**src/rtl/uart_rx.sv**
```systemverilog
// uart_rx: oversampling UART receiver.
//   Frame: start(0) + DATA_WIDTH data bits (LSB first) + optional parity + stop(1).
//   Each bit lasts OVERSAMPLE clocks; the bit value is the majority of three
//   samples taken around mid-bit (edge_cnt = OS/2-1, OS/2, OS/2+1).
// Ports:
//   CLK         receiver clock (bit rate = CLK / OVERSAMPLE)
//   RST         asynchronous reset, active low
//   RX_IN       serial line, idles high
//   PAR_EN      1 = frame carries a parity bit (captured at start-bit detect)
//   PAR_TYP     0 = even, 1 = odd parity (captured at start-bit detect)
//   P_DATA      last error-free byte
//   DATA_VALID  one-cycle strobe, P_DATA updated
//   PAR_ERR     one-cycle strobe at end of frame on parity mismatch
//   STP_ERR     one-cycle strobe at end of frame when stop bit sampled low
module uart_rx #(
  parameter int OVERSAMPLE = 8,
  parameter int DATA_WIDTH = 8
) (
  input  logic                  CLK,
  input  logic                  RST,
  input  logic                  RX_IN,
  input  logic                  PAR_EN,
  input  logic                  PAR_TYP,
  output logic [DATA_WIDTH-1:0] P_DATA,
  output logic                  DATA_VALID,
  output logic                  PAR_ERR,
  output logic                  STP_ERR
);

  localparam int EW = $clog2(OVERSAMPLE);
  localparam logic [EW-1:0] S0   = EW'(OVERSAMPLE/2 - 1);
  localparam logic [EW-1:0] S1   = EW'(OVERSAMPLE/2);
  localparam logic [EW-1:0] S2   = EW'(OVERSAMPLE/2 + 1);
  localparam logic [EW-1:0] LAST = EW'(OVERSAMPLE - 1);
  localparam logic [3:0]    BLAST = 4'(DATA_WIDTH - 1);

  typedef enum logic [2:0] {IDLE, START, DATA, PARITY, STOP} state_t;

  state_t                state_q, state_d;
  logic [EW-1:0]         edge_q, edge_d;
  logic [3:0]            bit_q, bit_d;
  logic [DATA_WIDTH-1:0] shreg_q, shreg_d;
  logic [2:0]            samp_q, samp_d;
  logic                  pen_q, pen_d;
  logic                  ptyp_q, ptyp_d;
  logic                  perr_q, perr_d;
  logic [DATA_WIDTH-1:0] pdata_q, pdata_d;
  logic                  dv_q, dv_d;
  logic                  pe_q, pe_d;
  logic                  se_q, se_d;

  logic third, maj, bit_end, exp_par;

  // With OVERSAMPLE=4 the third sample lands on the bit's final edge, so it
  // is taken straight from the line instead of from the sample register.
  assign third   = (edge_q == S2) ? RX_IN : samp_q[2];
  assign maj     = (samp_q[0] & samp_q[1]) | (samp_q[0] & third) | (samp_q[1] & third);
  assign bit_end = (edge_q == LAST);
  // Odd parity is the inverted XOR of the data bits.
  assign exp_par = (^shreg_q) ^ ptyp_q;

  always_ff @(posedge CLK or negedge RST) begin
    if (!RST) begin
      state_q <= IDLE;
      edge_q  <= '0;
      bit_q   <= '0;
      shreg_q <= '0;
      samp_q  <= '0;
      pen_q   <= 1'b0;
      ptyp_q  <= 1'b0;
      perr_q  <= 1'b0;
      pdata_q <= '0;
      dv_q    <= 1'b0;
      pe_q    <= 1'b0;
      se_q    <= 1'b0;
    end else begin
      state_q <= state_d;
      edge_q  <= edge_d;
      bit_q   <= bit_d;
      shreg_q <= shreg_d;
      samp_q  <= samp_d;
      pen_q   <= pen_d;
      ptyp_q  <= ptyp_d;
      perr_q  <= perr_d;
      pdata_q <= pdata_d;
      dv_q    <= dv_d;
      pe_q    <= pe_d;
      se_q    <= se_d;
    end
  end

  always_comb begin
    state_d = state_q;
    edge_d  = edge_q;
    bit_d   = bit_q;
    shreg_d = shreg_q;
    samp_d  = samp_q;
    pen_d   = pen_q;
    ptyp_d  = ptyp_q;
    perr_d  = perr_q;
    pdata_d = pdata_q;
    dv_d    = 1'b0;
    pe_d    = 1'b0;
    se_d    = 1'b0;

    if (state_q != IDLE) begin
      edge_d = bit_end ? '0 : edge_q + 1'b1;
      if (edge_q == S0) samp_d[0] = RX_IN;
      if (edge_q == S1) samp_d[1] = RX_IN;
      if (edge_q == S2) samp_d[2] = RX_IN;
    end

    case (state_q)
      IDLE: begin
        // Detect edge counts as edge 0 of the start bit.
        if (!RX_IN) begin
          state_d = START;
          edge_d  = EW'(1);
          bit_d   = '0;
          pen_d   = PAR_EN;
          ptyp_d  = PAR_TYP;
          perr_d  = 1'b0;
        end
      end
      START: begin
        if (bit_end) begin
          state_d = maj ? IDLE : DATA;  // high majority: glitch, drop it silently
          bit_d   = '0;
        end
      end
      DATA: begin
        if (bit_end) begin
          shreg_d = {maj, shreg_q[DATA_WIDTH-1:1]};
          if (bit_q == BLAST) begin
            state_d = pen_q ? PARITY : STOP;
            bit_d   = '0;
          end else begin
            bit_d = bit_q + 4'd1;
          end
        end
      end
      PARITY: begin
        if (bit_end) begin
          if (maj != exp_par) perr_d = 1'b1;
          state_d = STOP;
        end
      end
      STOP: begin
        if (bit_end) begin
          state_d = IDLE;
          se_d    = ~maj;
          pe_d    = perr_q;
          if (maj && !perr_q) begin
            dv_d    = 1'b1;
            pdata_d = shreg_q;
          end
        end
      end
      default: state_d = IDLE;
    endcase
  end

  assign P_DATA     = pdata_q;
  assign DATA_VALID = dv_q;
  assign PAR_ERR    = pe_q;
  assign STP_ERR    = se_q;

endmodule

```
**config.mk**
```make
export PLATFORM = asap7
export DESIGN_NAME = uart_rx
export DESIGN_NICKNAME = d
export VERILOG_FILES = /design/src/rtl/uart_rx.sv
export SDC_FILE = /design/constraint.sdc
export NUM_CORES = 1
export LEC_CHECK = 0
export BUFFER_PORTS_ARGS = -buffer_cell BUFx2_ASAP7_75t_R
export CORE_MARGIN = 1.5
export CORE_UTILIZATION = 45
export CORNER = WC
export CTS_BUF_LIST = BUFx8_ASAP7_75t_R
export DETAILED_ROUTE_END_ITERATION = 10
export PLACE_DENSITY = 0.64
export SLEW_MARGIN = 20
export SYNTH_ARGS = -nofsm -noshare
export SYNTH_HDL_FRONTEND = slang
export SYNTH_SLANG_ARGS = --single-unit
```
**constraint.sdc**
```tcl
# times in ps, capacitances in fF
create_clock -name CLK -period 690 [get_ports CLK]
set_input_delay 34.5 -clock CLK [delete_from_list [all_inputs] [get_ports CLK]]
set_output_delay 34.5 -clock CLK [all_outputs]
set_load 5 [all_outputs]
```
# ---- Yosys cells after proc, flatten, opt, wreduce, memory -nomap -nowiden
# Cells that the tools add are included.
dict set report classes {
  addsub 2
  eq_ne 17
  mux 30
  bitwise 8
  n_reduce_logical 15
}
# op count
set ops {}
lappend ops {{$mux W3} 11}
lappend ops {{$mux W4} 4}
lappend ops {{$pmux W3 S5} 1}
lappend ops {{$ne A2 B2 Y1 const B} 7}
lappend ops {{$eq A3 B3 Y1 const B} 4}
lappend ops {{$pmux W4 S3} 1}
lappend ops {{$mux W1} 11}
lappend ops {{$eq A3 B2 Y1 const B} 3}
lappend ops {{$reduce_and A2 Y1} 4}
lappend ops {{$reduce_and A4 Y1} 2}
lappend ops {{$reduce_xor A8 Y1} 1}
lappend ops {{$reduce_and A6 Y1} 1}
lappend ops {{$reduce_bool A3 Y1} 2}
lappend ops {{$add A4 B1 Y4 const B} 1}
lappend ops {{$eq A4 B3 Y1 const B} 1}
lappend ops {{$add A3 B1 Y3 const B} 1}
lappend ops {{$and A1 B1 Y1} 3}
lappend ops {{$eq A3 B1 Y1 const B} 1}
lappend ops {{$logic_not A3 Y1} 1}
lappend ops {{$reduce_and A3 Y1} 1}
lappend ops {{$mux W2} 1}
lappend ops {{$not A1 Y1} 2}
lappend ops {{$or A1 B1 Y1} 2}
lappend ops {{$pmux W1 S2} 1}
lappend ops {{other kinds (5)} 5}
dict set report word_totals {
  regBits 35
  in_bits 5
  out_inout_bits 11
  elab_cells 86
}

# ---- Logic depth before layout (Yosys ltp)
# Gate-level depths: netlist of run 1.
dict set report depth {
  depth_word 9
  ltp_mapped 7
  mapped_depth_nobuf 6
}

# ---- Worst setup path before layout of run 1
# Ideal clock, no wire load.
dict set report synth_timing {
  path_type {register to register}
  from {register edge_q[0]}
  to {register pdata_q[1] (netlist: P_DATA[1])}
  setup_time_ps 38.1
  t_arrival_ps 372.0
  required_ps 651.9
  setup_slack_ps 279.8
  path_stages_with_launch 7
  n_path_buf 1
  period_less_slack_ps 410.2
  cell_sequence {DFFASRHQNx1 > OR3x1 > OR3x1 > OR3x1 > BUFx6f > AND2x2 > AOI21x1}
}
dict set report synth_via {
  elab_chain_cells 7
  elab_cells_between_ends 9
  cone_classes {eq/ne: 2; mux: 1; bitwise: 4; reduce/logical: 2}
}
# element line_no
set synth_lines {}
lappend synth_lines {{from (decl)} 40} ;# logic [EW-1:0] edge_q, edge_d;
lappend synth_lines {{from (signal assigned)} 78} ;# edge_q <= edge_d;
lappend synth_lines {{$eq A3 B3 Y1} 56} ;# assign third = (edge_q == S2) ? RX_IN : samp_q[2];
lappend synth_lines {{$mux W1} --}
lappend synth_lines {{$and A1 B1 Y1} 57} ;# assign maj = (samp_q[0] & samp_q[1]) | (samp_q[0] & third) | (samp_q[1] & third);
lappend synth_lines {{$or A1 B1 Y1 (2 in series)} 57}
lappend synth_lines {{$logic_and A1 B1 Y1} 153} ;# if (maj && !perr_q) begin
lappend synth_lines {{$reduce_and A3 Y1 (no line) (*)} --}
lappend synth_lines {{to (signal assigned)} 85} ;# pdata_q <= pdata_d;
lappend synth_lines {{to (decl)} 47} ;# logic [DATA_WIDTH-1:0] pdata_q, pdata_d;
# Mark *: on every way between the ends. The rest lies on a longest branch, timed or not.
# A chain may end at the register's enable or synchronous reset.

# ---- Worst setup path in the final report of run 1
dict set report layout_timing {
  from {register state_q[1]}
  to {register bit_q[2]}
}
dict set report layout_via {
  elab_chain_cells 3
  elab_cells_between_ends 9
  cone_classes {eq/ne: 5; mux: 1; reduce/logical: 3}
}
# element line_no
set layout_lines {}
lappend layout_lines {{from (decl)} 39} ;# state_t state_q, state_d;
lappend layout_lines {{from (signal assigned)} 77} ;# state_q <= state_d;
lappend layout_lines {{$eq A3 B1 Y1 (tied with other cells)} 113} ;# case (state_q)
lappend layout_lines {{$ne A2 B2 Y1 (no line) / $reduce_bool A3 Y1 (equally long branches)} --}
lappend layout_lines {{$reduce_and A4 Y1 (no line)} --}
lappend layout_lines {{to (signal assigned)} 79} ;# bit_q <= bit_d;
lappend layout_lines {{to (decl)} 41} ;# logic [3:0] bit_q, bit_d;
# Parallel ways exist; a longest one is shown, timed or not.

==> impl_results.md, run 1 <==
- Number of global-route vias before repair: 1530
- Worst Clk Skew: 2.47 ps
- Post-CTS Setup Inserts: 0
- DP Cell Count: 285
- Post-synth ARST share: 100%
- Dpl hpwl: 303 um
- Port-buffer cells: 15
- Worst-path fanout max: 13
- Count of cell types in the netlist: 28
- CTS tree: built
- Final Critical Period: 496 ps
- Mapped Cells: 187
- Vias: 1694
- Layout Cells excl Fill: 298
- First drt pass iteration count: 3
- Congestion Overflow GR: 0
- Worst VDD drop: 1.57 mV
- Final ANT Viol Nets: 0
- FF-to-FF Start: state_q[1]$_DFFE_PN0P_
- First-pass GRT wire length: 695 um
- Layout net count: 247
- Hold WC Path Type: primary input to flop
- Clock insertion delay at the later pin of the skew report: 66 ps
- Unrepaired setup endpoints after global routing: false
- #FFs+latches synth: 35
- WHS Path Cells: 2
- Rel. slew slack: 45.1%
- Cells along the critical path: INVx1, AND3x1, NAND2x1, OR4x1, NAND2x1
- Avg Cell Area, Syn: 0.147 um^2
- Critical Path AT: 533 ps
- Via density: 5.68
- CTS clk-pin slew, worst paths: 21 ps
- Placement Cell Area: 31.0 um^2
- # DRC: 0
- Clk Tree Root Cell: BUFx8
- Count leader, synth: DFFASRHQNx1
- Outcome: completed
- Power per Cell Area: 7990 nW/um^2
- Area grow syn2layout: 19.2%
- Largest net degree at the start of global routing: 36
- Most used cell, CP: NAND2x1
- Wirelength, routed: 404 um
- Worst hold start: RX_IN
- R2R Path End: bit_q[2]$_DFFE_PN0P_
- Setup TNS: 0 ps
- H-tree depth: 2
- Post-route setup slack: 194 ps
- Tightest Pin Transition: 176 ps
- FP Rows: 28
- Die W: 10.8 um
- GRT Util Overall: 4.64%
- Diodes inserted: 0
- Final hold vios: 0
- Starting Density: 46.7%
- Power, Total: 0.262 mW
- Fmax: 2.02 GHz
- Primary FF master, synth: DFFASRHQNx1
- Synth top cells by count: DFFASRHQNx1 (35), INVx1 (26), AOI21x1 (22)
- Worst EP required: 727 ps
- DR iter-0 viols: 39
- Nature of the critical path endpoint: flop
- Num CTS Buffers: 5
- Minimum setup slack among reg-to-reg paths: 194 ps
- Layout cell share with drive strength beyond 1: 27.7%
- Total core area: 58.8 um^2
- Final period utilization: 71.9%
- Die H: 10.8 um
- Hold path endpoint: samp_q[0]$_DFFE_PN0P_
- M4 wire length: 26 um
- Worst path slowest cell: DFFASRHQNx1
- Crit Path Category: flop to flop
- Crit path largest cell delay: 126 ps
- Pleak: 298 nW
- Routability congestion estimate: 0.506
- Area share of the largest cell type after synthesis: 48.3%
- Routed wirelength normalized by instance count: 1.36 um
- Max Cap Viol: 0
- Die area: 117 um^2
- Ranking of synthesized cells by area: DFFASRHQNx1 (48%), AOI21x1 (9.3%), AND2x2 (4.8%), INVx1 (4.1%), AND3x1 (3.8%)
- M2 wire length: 180 um
- M3 wire length: 187 um
- Startpoint types: flop
- Mapped cell area: 27.5 um^2
- Area leader, netlist: DFFASRHQNx1
- Clock sinks: 35
- Post-synthesis sequential area ratio: 48.3%
- Design Area, Final: 32.7 um^2
- Pre-CTS WS: 195 ps
- Slew Limit Fails: 0
- Reg2Reg Depth: 5
- Warnings, synthesis: 1
- Num ports: 16
- Final setup vio count: 0
- Clock tree buffer depth: 2
final cells by class:
type                       count  area [um^2]
tie                           35         1.53
tap                           56         1.63
timing repair buffer          21         1.74
clock buffer                   6         1.05
sequential                    35         13.3
multi-input combinational    116         12.2
fill                         325         26.1
inverter                      28         1.27
clock inverter                 1       0.0583
repair_timing:
item                                   CTS  global route
hold buffers                             2             2
gates resized for setup                  0             0
endpoints found under the hold margin    2             8
per-layer routing:
| metal | part of all wire, % | track usage [%] |
|---|---|---|
| M7 | 0 | 0 |
| M6 | 0 | 0 |
| M5 | 2.2 | 1.47 |
| M4 | 6.4 | 1.63 |
| M3 | 46 | 8.64 |
| M2 | 45 | 11.0 |
power by group:
part	switching [mW]	internal, mW	total (mW)
clock network	0.0154	0.0233	0.0387
registers	0.0232	0.0702	0.0935
logic	0.0640	0.0652	0.129
total	0.103	0.159	0.262
logic make-up after synthesis:
family                   count (synthesis)  synth area share (%)
adder cells (fa/ha/maj)                  2                 0.956
flip-flops                              35                  48.3
AO/OA/AOI/OAI                           46                  19.0
buffers and inverters                   35                  7.12
other                                    1                 0.159
AND/OR/NAND/NOR                         60                  19.6
XOR/XNOR                                 8                  4.83
registers in the layout (all words and copies together), names as in the netlist:
register    count
P_DATA          8
shreg_q         8
bit_q           4
edge_q          3
samp_q          3
state_q         3
DATA_VALID      1
PAR_ERR         1
STP_ERR         1
pen_q           1
perr_q          1
ptyp_q          1
worst max path at each step:
stage | startpoint | to | slack (ps) | cells after the start
2_1_floorplan | edge_q[0]$_DFF_PN0_ | P_DATA[1]$_DFFE_PN0P_ | 280 | 6
3_3_place_gp | state_q[1]$_DFFE_PN0P_ | bit_q[2]$_DFFE_PN0P_ | 201 | 5
3_5_place_dp | state_q[1]$_DFFE_PN0P_ | bit_q[2]$_DFFE_PN0P_ | 195 | 5
4_1_cts | state_q[1]$_DFFE_PN0P_ | bit_q[2]$_DFFE_PN0P_ | 195 | 5
5_1_grt | state_q[1]$_DFFE_PN0P_ | bit_q[2]$_DFFE_PN0P_ | 174 | 5
6_report | state_q[1]$_DFFE_PN0P_ | bit_q[2]$_DFFE_PN0P_ | 194 | 5
placed cells by master (no fill, tap or decap), types with 2 or more instances in the layout:
cell         instances
OA21x2               6
OA31x2               2
XOR2x2               2
TIEHIx1             35
AOI21x1             22
XNOR2x2              3
AND3x1              12
OR2x2                4
AND2x2              15
AO21x1               9
OAI21x1              3
BUFx8                6
XNOR2x1              3
OA211x2              3
NAND2x1             11
INVx2                2
MAJx2                2
AND4x1               2
DFFASRHQNx1         35
OR3x1                7
BUFx2               19
OR4x1                2
INVx1               26
NOR2x1               6
worst max-delay path: cells and delay by family, from the launching register on:
kind / cells / cell delay (ps)
buf+inv: 1 / 39
simple gates: 4 / 298
flops: 1 / 126
stage by stage:
stage / hold slack [ps] / utilization [%]
floorplan: 6.25 / -
global placement: 70.8 / 52.7
detailed placement: 71.3 / 52.7
CTS: 5.15 / 54.8
global route: 5.64 / 55.7
finish: 5.57 / 55.7
(Power assumes the default switching activity.)
==> inputs of run 2 (changes only) <==
==> constraint.sdc (replaced) <==
# times in ps, capacitances in fF
create_clock -name CLK -period 460 [get_ports CLK]
set_input_delay 23 -clock CLK [delete_from_list [all_inputs] [get_ports CLK]]
set_output_delay 23 -clock CLK [all_outputs]
set_load 5 [all_outputs]
==> impl_results.md, run 2 (same netlist as run 1, synthesis figures left out) <==
- Via density: 5.64
- Worst VDD drop: 2.73 mV
- WHS Path Cells: 3
- Clk Tree Root Cell: BUFx8
- Logic pwr share: 51.2%
- Multi-input logic area: 12.2 um^2
- Cells along the critical path: OR3x1, OR3x1, OR3x1, AND2x2, AOI21x1
- Number of global-route vias before repair: 1647
- Reg2Reg Depth: 5
- Num CTS Buffers: 5
- Internal power: 0.252 mW
- Pleak: 313 nW
- Layout net count: 260
- Layout cell share with drive strength beyond 1: 31.3%
- Vias: 1761
- Minimum setup slack among reg-to-reg paths: 31 ps
- Post-CTS Setup Inserts: 0
- Nature of the critical path endpoint: flop
- DR iter-0 viols: 31
- H-tree depth: 2
- Hold WC Path Type: primary input to flop
- CTS clk-pin slew, worst paths: 21 ps
- M4 wire length: 31 um
- Diodes inserted: 0
- Reg power frac: 33.2%
- Fmax: 2.33 GHz
- Final period utilization: 93.2%
- Register Area: 13.3 um^2
- Num ports: 16
- Clock sinks: 35
- FF-to-FF Start: edge_q[0]$_DFF_PN0_
- M2 wire length: 185 um
- Unrepaired setup endpoints after global routing: false
- Placement Cell Area: 31.8 um^2
- Starting Density: 46.7%
- Tightest Pin Transition: 103 ps
- Crit path largest cell delay: 108 ps
- Psw: 0.157 mW
- Top Family by Delay on Critical Path: simple AND/OR/NAND/NOR gates
- First drt pass iteration count: 3
- Most used cell, CP: OR3x1
- Largest net degree at the start of global routing: 36
- Worst Clk Skew: 2.82 ps
- Clock Power Share: 15.6%
- CTS tree: built
- Cts hold-fix bufs: 3
- Final ANT Viol Nets: 0
- Final hold vios: 0
- Design Area, Final: 33.8 um^2
- Worst hold start: PAR_EN
- Total core area: 58.8 um^2
- Routability congestion estimate: 0.521
- Post-CTS resize count: 0
- Congestion Overflow GR: 0
- FP Rows: 28
- Buf/Inv on CP: 0
- Fill cell count: 336
- Most frequent cells in the layout: DFFASRHQNx1 (35), TIEHIx1 (35), BUFx2 (32)
- Clock tree buffer depth: 2
- Dpl hpwl: 316 um
- Power per Cell Area: 12100 nW/um^2
- Area grow syn2layout: 23.0%
- Hold path endpoint: pen_q$_DFFE_PN0P_
- M3 wire length: 195 um
- Slew Limit Fails: 0
- Final setup vio count: 0
- Worst-path fanout max: 9
- Crit Path Category: flop to flop
- Final Critical Period: 429 ps
- Clock insertion delay at the later pin of the skew report: 66 ps
- Setup TNS: 0 ps
- Routed wirelength normalized by instance count: 1.36 um
- Max Cap Viol: 0
- First-pass GRT wire length: 727 um
- Port-buffer cells: 15
- Rel. slew slack: 67.8%
- Die W: 10.8 um
- Die H: 10.8 um
- # DRC: 0
- Worst EP required: 494 ps
- Outcome: completed
- Critical Path AT: 463 ps
- Startpoint types: flop
- GRT Util Overall: 4.86%
- Worst path slowest cell: DFFASRHQNx1
- R2R Path End: P_DATA[2]$_DFFE_PN0P_
- Die area: 117 um^2
- Wirelength, routed: 423 um
- Switching part of the total: 38.3%
[run 2: cell count changes in the layout (fill, tap and decap cells not counted)]
cell,previous run,this run
INVx1,26,27
BUFx10,1,0
BUFx6f,1,2
INVx2,2,1
BUFx2,19,32
BUFx8,6,7
[run 2: how the worst max path moves through the flow]
stage | endpoint | depth (start not counted) | startpoint
3_5_place_dp | P_DATA[3]$_DFFE_PN0P_ | 5 | edge_q[0]$_DFF_PN0_
6_report | P_DATA[2]$_DFFE_PN0P_ | 5 | edge_q[0]$_DFF_PN0_
4_1_cts | P_DATA[3]$_DFFE_PN0P_ | 5 | edge_q[0]$_DFF_PN0_
5_1_grt | P_DATA[2]$_DFFE_PN0P_ | 5 | edge_q[0]$_DFF_PN0_
2_1_floorplan | P_DATA[1]$_DFFE_PN0P_ | 6 | edge_q[0]$_DFF_PN0_
3_3_place_gp | P_DATA[2]$_DFFE_PN0P_ | 5 | edge_q[0]$_DFF_PN0_
[run 2: final cells by class]
class                           instances  share of cell area [%]
Sequential cell                        35                    39.3
Clock buffer                            7                    3.63
Clock inverter                          1                   0.129
Inverter                               28                    3.75
Tie cell                               35                    4.53
Multi-Input combinational cell        116                    36.1
Tap cell                               56                    4.83
Timing Repair Buffer                   34                    7.77
[run 2: routing by layer]
layer  track usage, %  part of all wire, %  up-vias
M2               11.3                   44      990
M6                  0                    0        0
M7                  0                    0        -
M1                  -                    -      703
M4               1.91                  7.3       13
M3               9.19                   46       55
M5               1.32                  2.4        0
[run 2: power by group through the flow]
| stage | sequential [mW] | combinational (mW) | clock, mW |
|---|---|---|---|
| 5_1_grt | 0.139 | 0.221 | 0.0676 |
| 3_5_place_dp | 0.138 | 0.209 | 0 |
| 2_1_floorplan | 0.133 | 0.184 | 0 |
| 6_report | 0.136 | 0.209 | 0.0639 |
| 4_1_cts | 0.136 | 0.210 | 0.0650 |
| 3_3_place_gp | 0.138 | 0.208 | 0 |
[run 2: worst reg2reg max path, stage delays in order, from the launching register on]
cell	delay, ps
DFFASRHQNx1	108
OR3x1	72
OR3x1	64
OR3x1	84
AND2x2	52
AOI21x1	18
[run 2: metrics by stage]
| stage | hold slack [ps] | setup WS (ps) | power (mW) | instances | util [%] |
|---|---|---|---|---|---|
| after floorplan | -5.25 | 49.8 | 0.317 | 221 | - |
| after global placement | 59.4 | 35.5 | 0.346 | 296 | 54.1 |
| after detailed placement | 60.9 | 31.0 | 0.347 | 296 | 54.1 |
| after CTS | 8.88 | 31.2 | 0.412 | 307 | 56.6 |
| after global routing | 13.5 | 17.0 | 0.427 | 312 | 57.5 |
| final | 14.3 | 31.1 | 0.409 | 312 | 57.5 |
==> inputs of run 3 (changes only) <==
--- a/config.mk
+++ b/config.mk
@@ -5,8 +5,8 @@
 export SDC_FILE = /design/constraint.sdc
 export NUM_CORES = 1
 export LEC_CHECK = 0
-export BUFFER_PORTS_ARGS = -buffer_cell BUFx2_ASAP7_75t_R
-export CORE_MARGIN = 1.5
+export BUFFER_PORTS_ARGS = -buffer_cell BUFx4_ASAP7_75t_R
+export CORE_ASPECT_RATIO = 0.9
 export CORE_UTILIZATION = 45
 export CORNER = WC
 export CTS_BUF_LIST = BUFx8_ASAP7_75t_R
==> impl_results.md, run 3 (same netlist as run 1, synthesis figures left out) <==
- Final period utilization: 93.3%
- M2 wire length: 189 um
- Starting Density: 46.2%
- Tightest Pin Transition: 127 ps
- Rel. slew slack: 60.4%
- CTS clk-pin slew, worst paths: 21 ps
- Crit path largest cell delay: 108 ps
- Num CTS Buffers: 5
- M2 global-route usage: 15.7%
- DP Cell Count: 295
- Setup TNS: 0 ps
- H-tree depth: 2
- GRT Util Overall: 6.24%
- Congestion Overflow GR: 0
- Die area: 96.3 um^2
- Num ports: 16
- Top Family by Delay on Critical Path: simple AND/OR/NAND/NOR gates
- Area grow syn2layout: 22.9%
- Diodes inserted: 0
- Unrepaired setup endpoints after global routing: false
- # DRC: 0
- Port-buffer cells: 15
- FP Rows: 27
- Via density: 5.77
- Nature of the critical path endpoint: flop
- Total core area: 59.4 um^2
- Post-CTS resize count: 0
- Final hold vios: 0
- Clock insertion delay at the later pin of the skew report: 67 ps
- M4 wire length: 35 um
- First-pass GRT wire length: 754 um
- Worst Clk Skew: 3.34 ps
- Logic pwr share: 51.9%
- Die H: 9.41 um
- Worst path slowest cell: DFFASRHQNx1
- Startpoint types: flop
- Psw: 0.159 mW
- Wirelength, routed: 436 um
- Critical Path AT: 464 ps
- Hold WC Path Type: primary input to asynchronous set/reset pin
- Crit Path Category: flop to flop
- Internal power: 0.256 mW
- M3 GRT Util: 10.7%
- DR iter-0 viols: 95
- Switching part of the total: 38.4%
- Layer with the highest usage: M2
- CTS tree: built
- Dpl hpwl: 322 um
- Largest net degree at the start of global routing: 36
- Power per Cell Area: 12300 nW/um^2
- Routability congestion estimate: 0.535
- Stages on the worst setup path: 5
- Cells along the critical path: OR3x1, OR3x1, OR3x1, AND2x2, AOI21x1
- Routed wirelength normalized by instance count: 1.42 um
- First drt pass iteration count: 3
- Die W: 10.2 um
- Max Cap Viol: 0
- Slew Limit Fails: 0
- Buf/Inv on CP: 0
- Number of global-route vias before repair: 1604
- Final Critical Period: 429 ps
- Layout cell share with drive strength beyond 1: 30.2%
- Reg2Reg Depth: 5
- Final ANT Viol Nets: 0
- Clk Tree Root Cell: BUFx8
- Final setup vio count: 0
- Most used cell, CP: OR3x1
- Vias: 1766
- Worst-path fanout max: 9
- Clock sinks: 35
- Reg power frac: 32.7%
- Fill cell count: 321
- Worst EP required: 495 ps
- Most frequent cells in the layout: DFFASRHQNx1 (35), TIEHIx1 (35), INVx1 (27)
- Layout Cells excl Fill: 306
- Pleak: 321 nW
- M3 wire length: 198 um
- Worst VDD drop: 2.76 mV
- Fmax: 2.33 GHz
- Outcome: completed
- M4 global-route usage: 2.40%
- Clock tree buffer depth: 2
- Layout net count: 256
- Clock Power Share: 15.4%
==> run 3: cell types whose count changed in the layout (fill, tap and decap cells not counted), sizes merged <==
cell,change
BUF,-4
==> run 3: worst reg2reg max path: stages (launching register included) <==
cell	delay (ps)
DFFASRHQNx1	108
OR3x1	72
OR3x1	63
OR3x1	84
AND2x2	52
AOI21x1	18
==> run 3: repair_timing <==
item	in CTS	in global routing
setup buffers	0	0
hold buffers	1	2
hold endpoints to repair	35	2
==> run 3: final cells by class <==
type                    count  area, um^2  area share, %
inverters                  28        1.27           3.76
well taps                  54        1.57           4.67
flip-flops and latches     35        13.3           39.3
clock inverters             1      0.0437          0.130
tie cells                  35        1.53           4.54
multi-input cells         116        12.2           36.1
clock buffers               7        1.22           3.63
repair buffers             30        2.64           7.82
==> run 3: per-layer routing <==
metal | share of wire [%] | vias up
M7 | 0 | -
M6 | 0 | 0
M5 | 2.8 | 0
M4 | 8.0 | 15
M3 | 45 | 69
M2 | 43 | 986
M1 | - | 696
==> run 3: power groups by stage <==
stage	Clock, mW	Combinational, mW	Sequential (mW)
after floorplan	0	0.184	0.133
after global placement	0	0.214	0.137
after detailed placement	0	0.215	0.137
after CTS	0.0648	0.216	0.136
after global routing	0.0673	0.227	0.139
final	0.0641	0.215	0.136
==> run 3: through the flow <==
stage	hold WS (ps)	setup slack (ps)	cell area (um^2)	power, mW	utilization (%)
after global placement	57.5	36.2	32.3	0.351	54.3
after detailed placement	56.7	31.7	32.3	0.353	54.3
after CTS	0.509	29.4	33.6	0.417	56.5
final	3.40	30.8	33.7	0.416	56.8
after global routing	3.23	18.3	33.7	0.433	56.8
after floorplan	-5.25	49.8	28.9	0.317	-
==> run 3: final timing paths <==
kind,startpoint,end,slack [ps]
worst max register to register,edge_q[0]$_DFF_PN0_,P_DATA[5]$_DFFE_PN0P_,31
min in group CLK,RX_IN,samp_q[0]$_DFFE_PN0P_,4
worst min-delay path,RST,samp_q[0]$_DFFE_PN0P_,3
worst max-delay path,edge_q[0]$_DFF_PN0_,P_DATA[5]$_DFFE_PN0P_,31
max in group asynchronous,RST,P_DATA[4]$_DFFE_PN0P_,424
worst min register to register,bit_q[3]$_DFFE_PN0P_,bit_q[3]$_DFFE_PN0P_,82
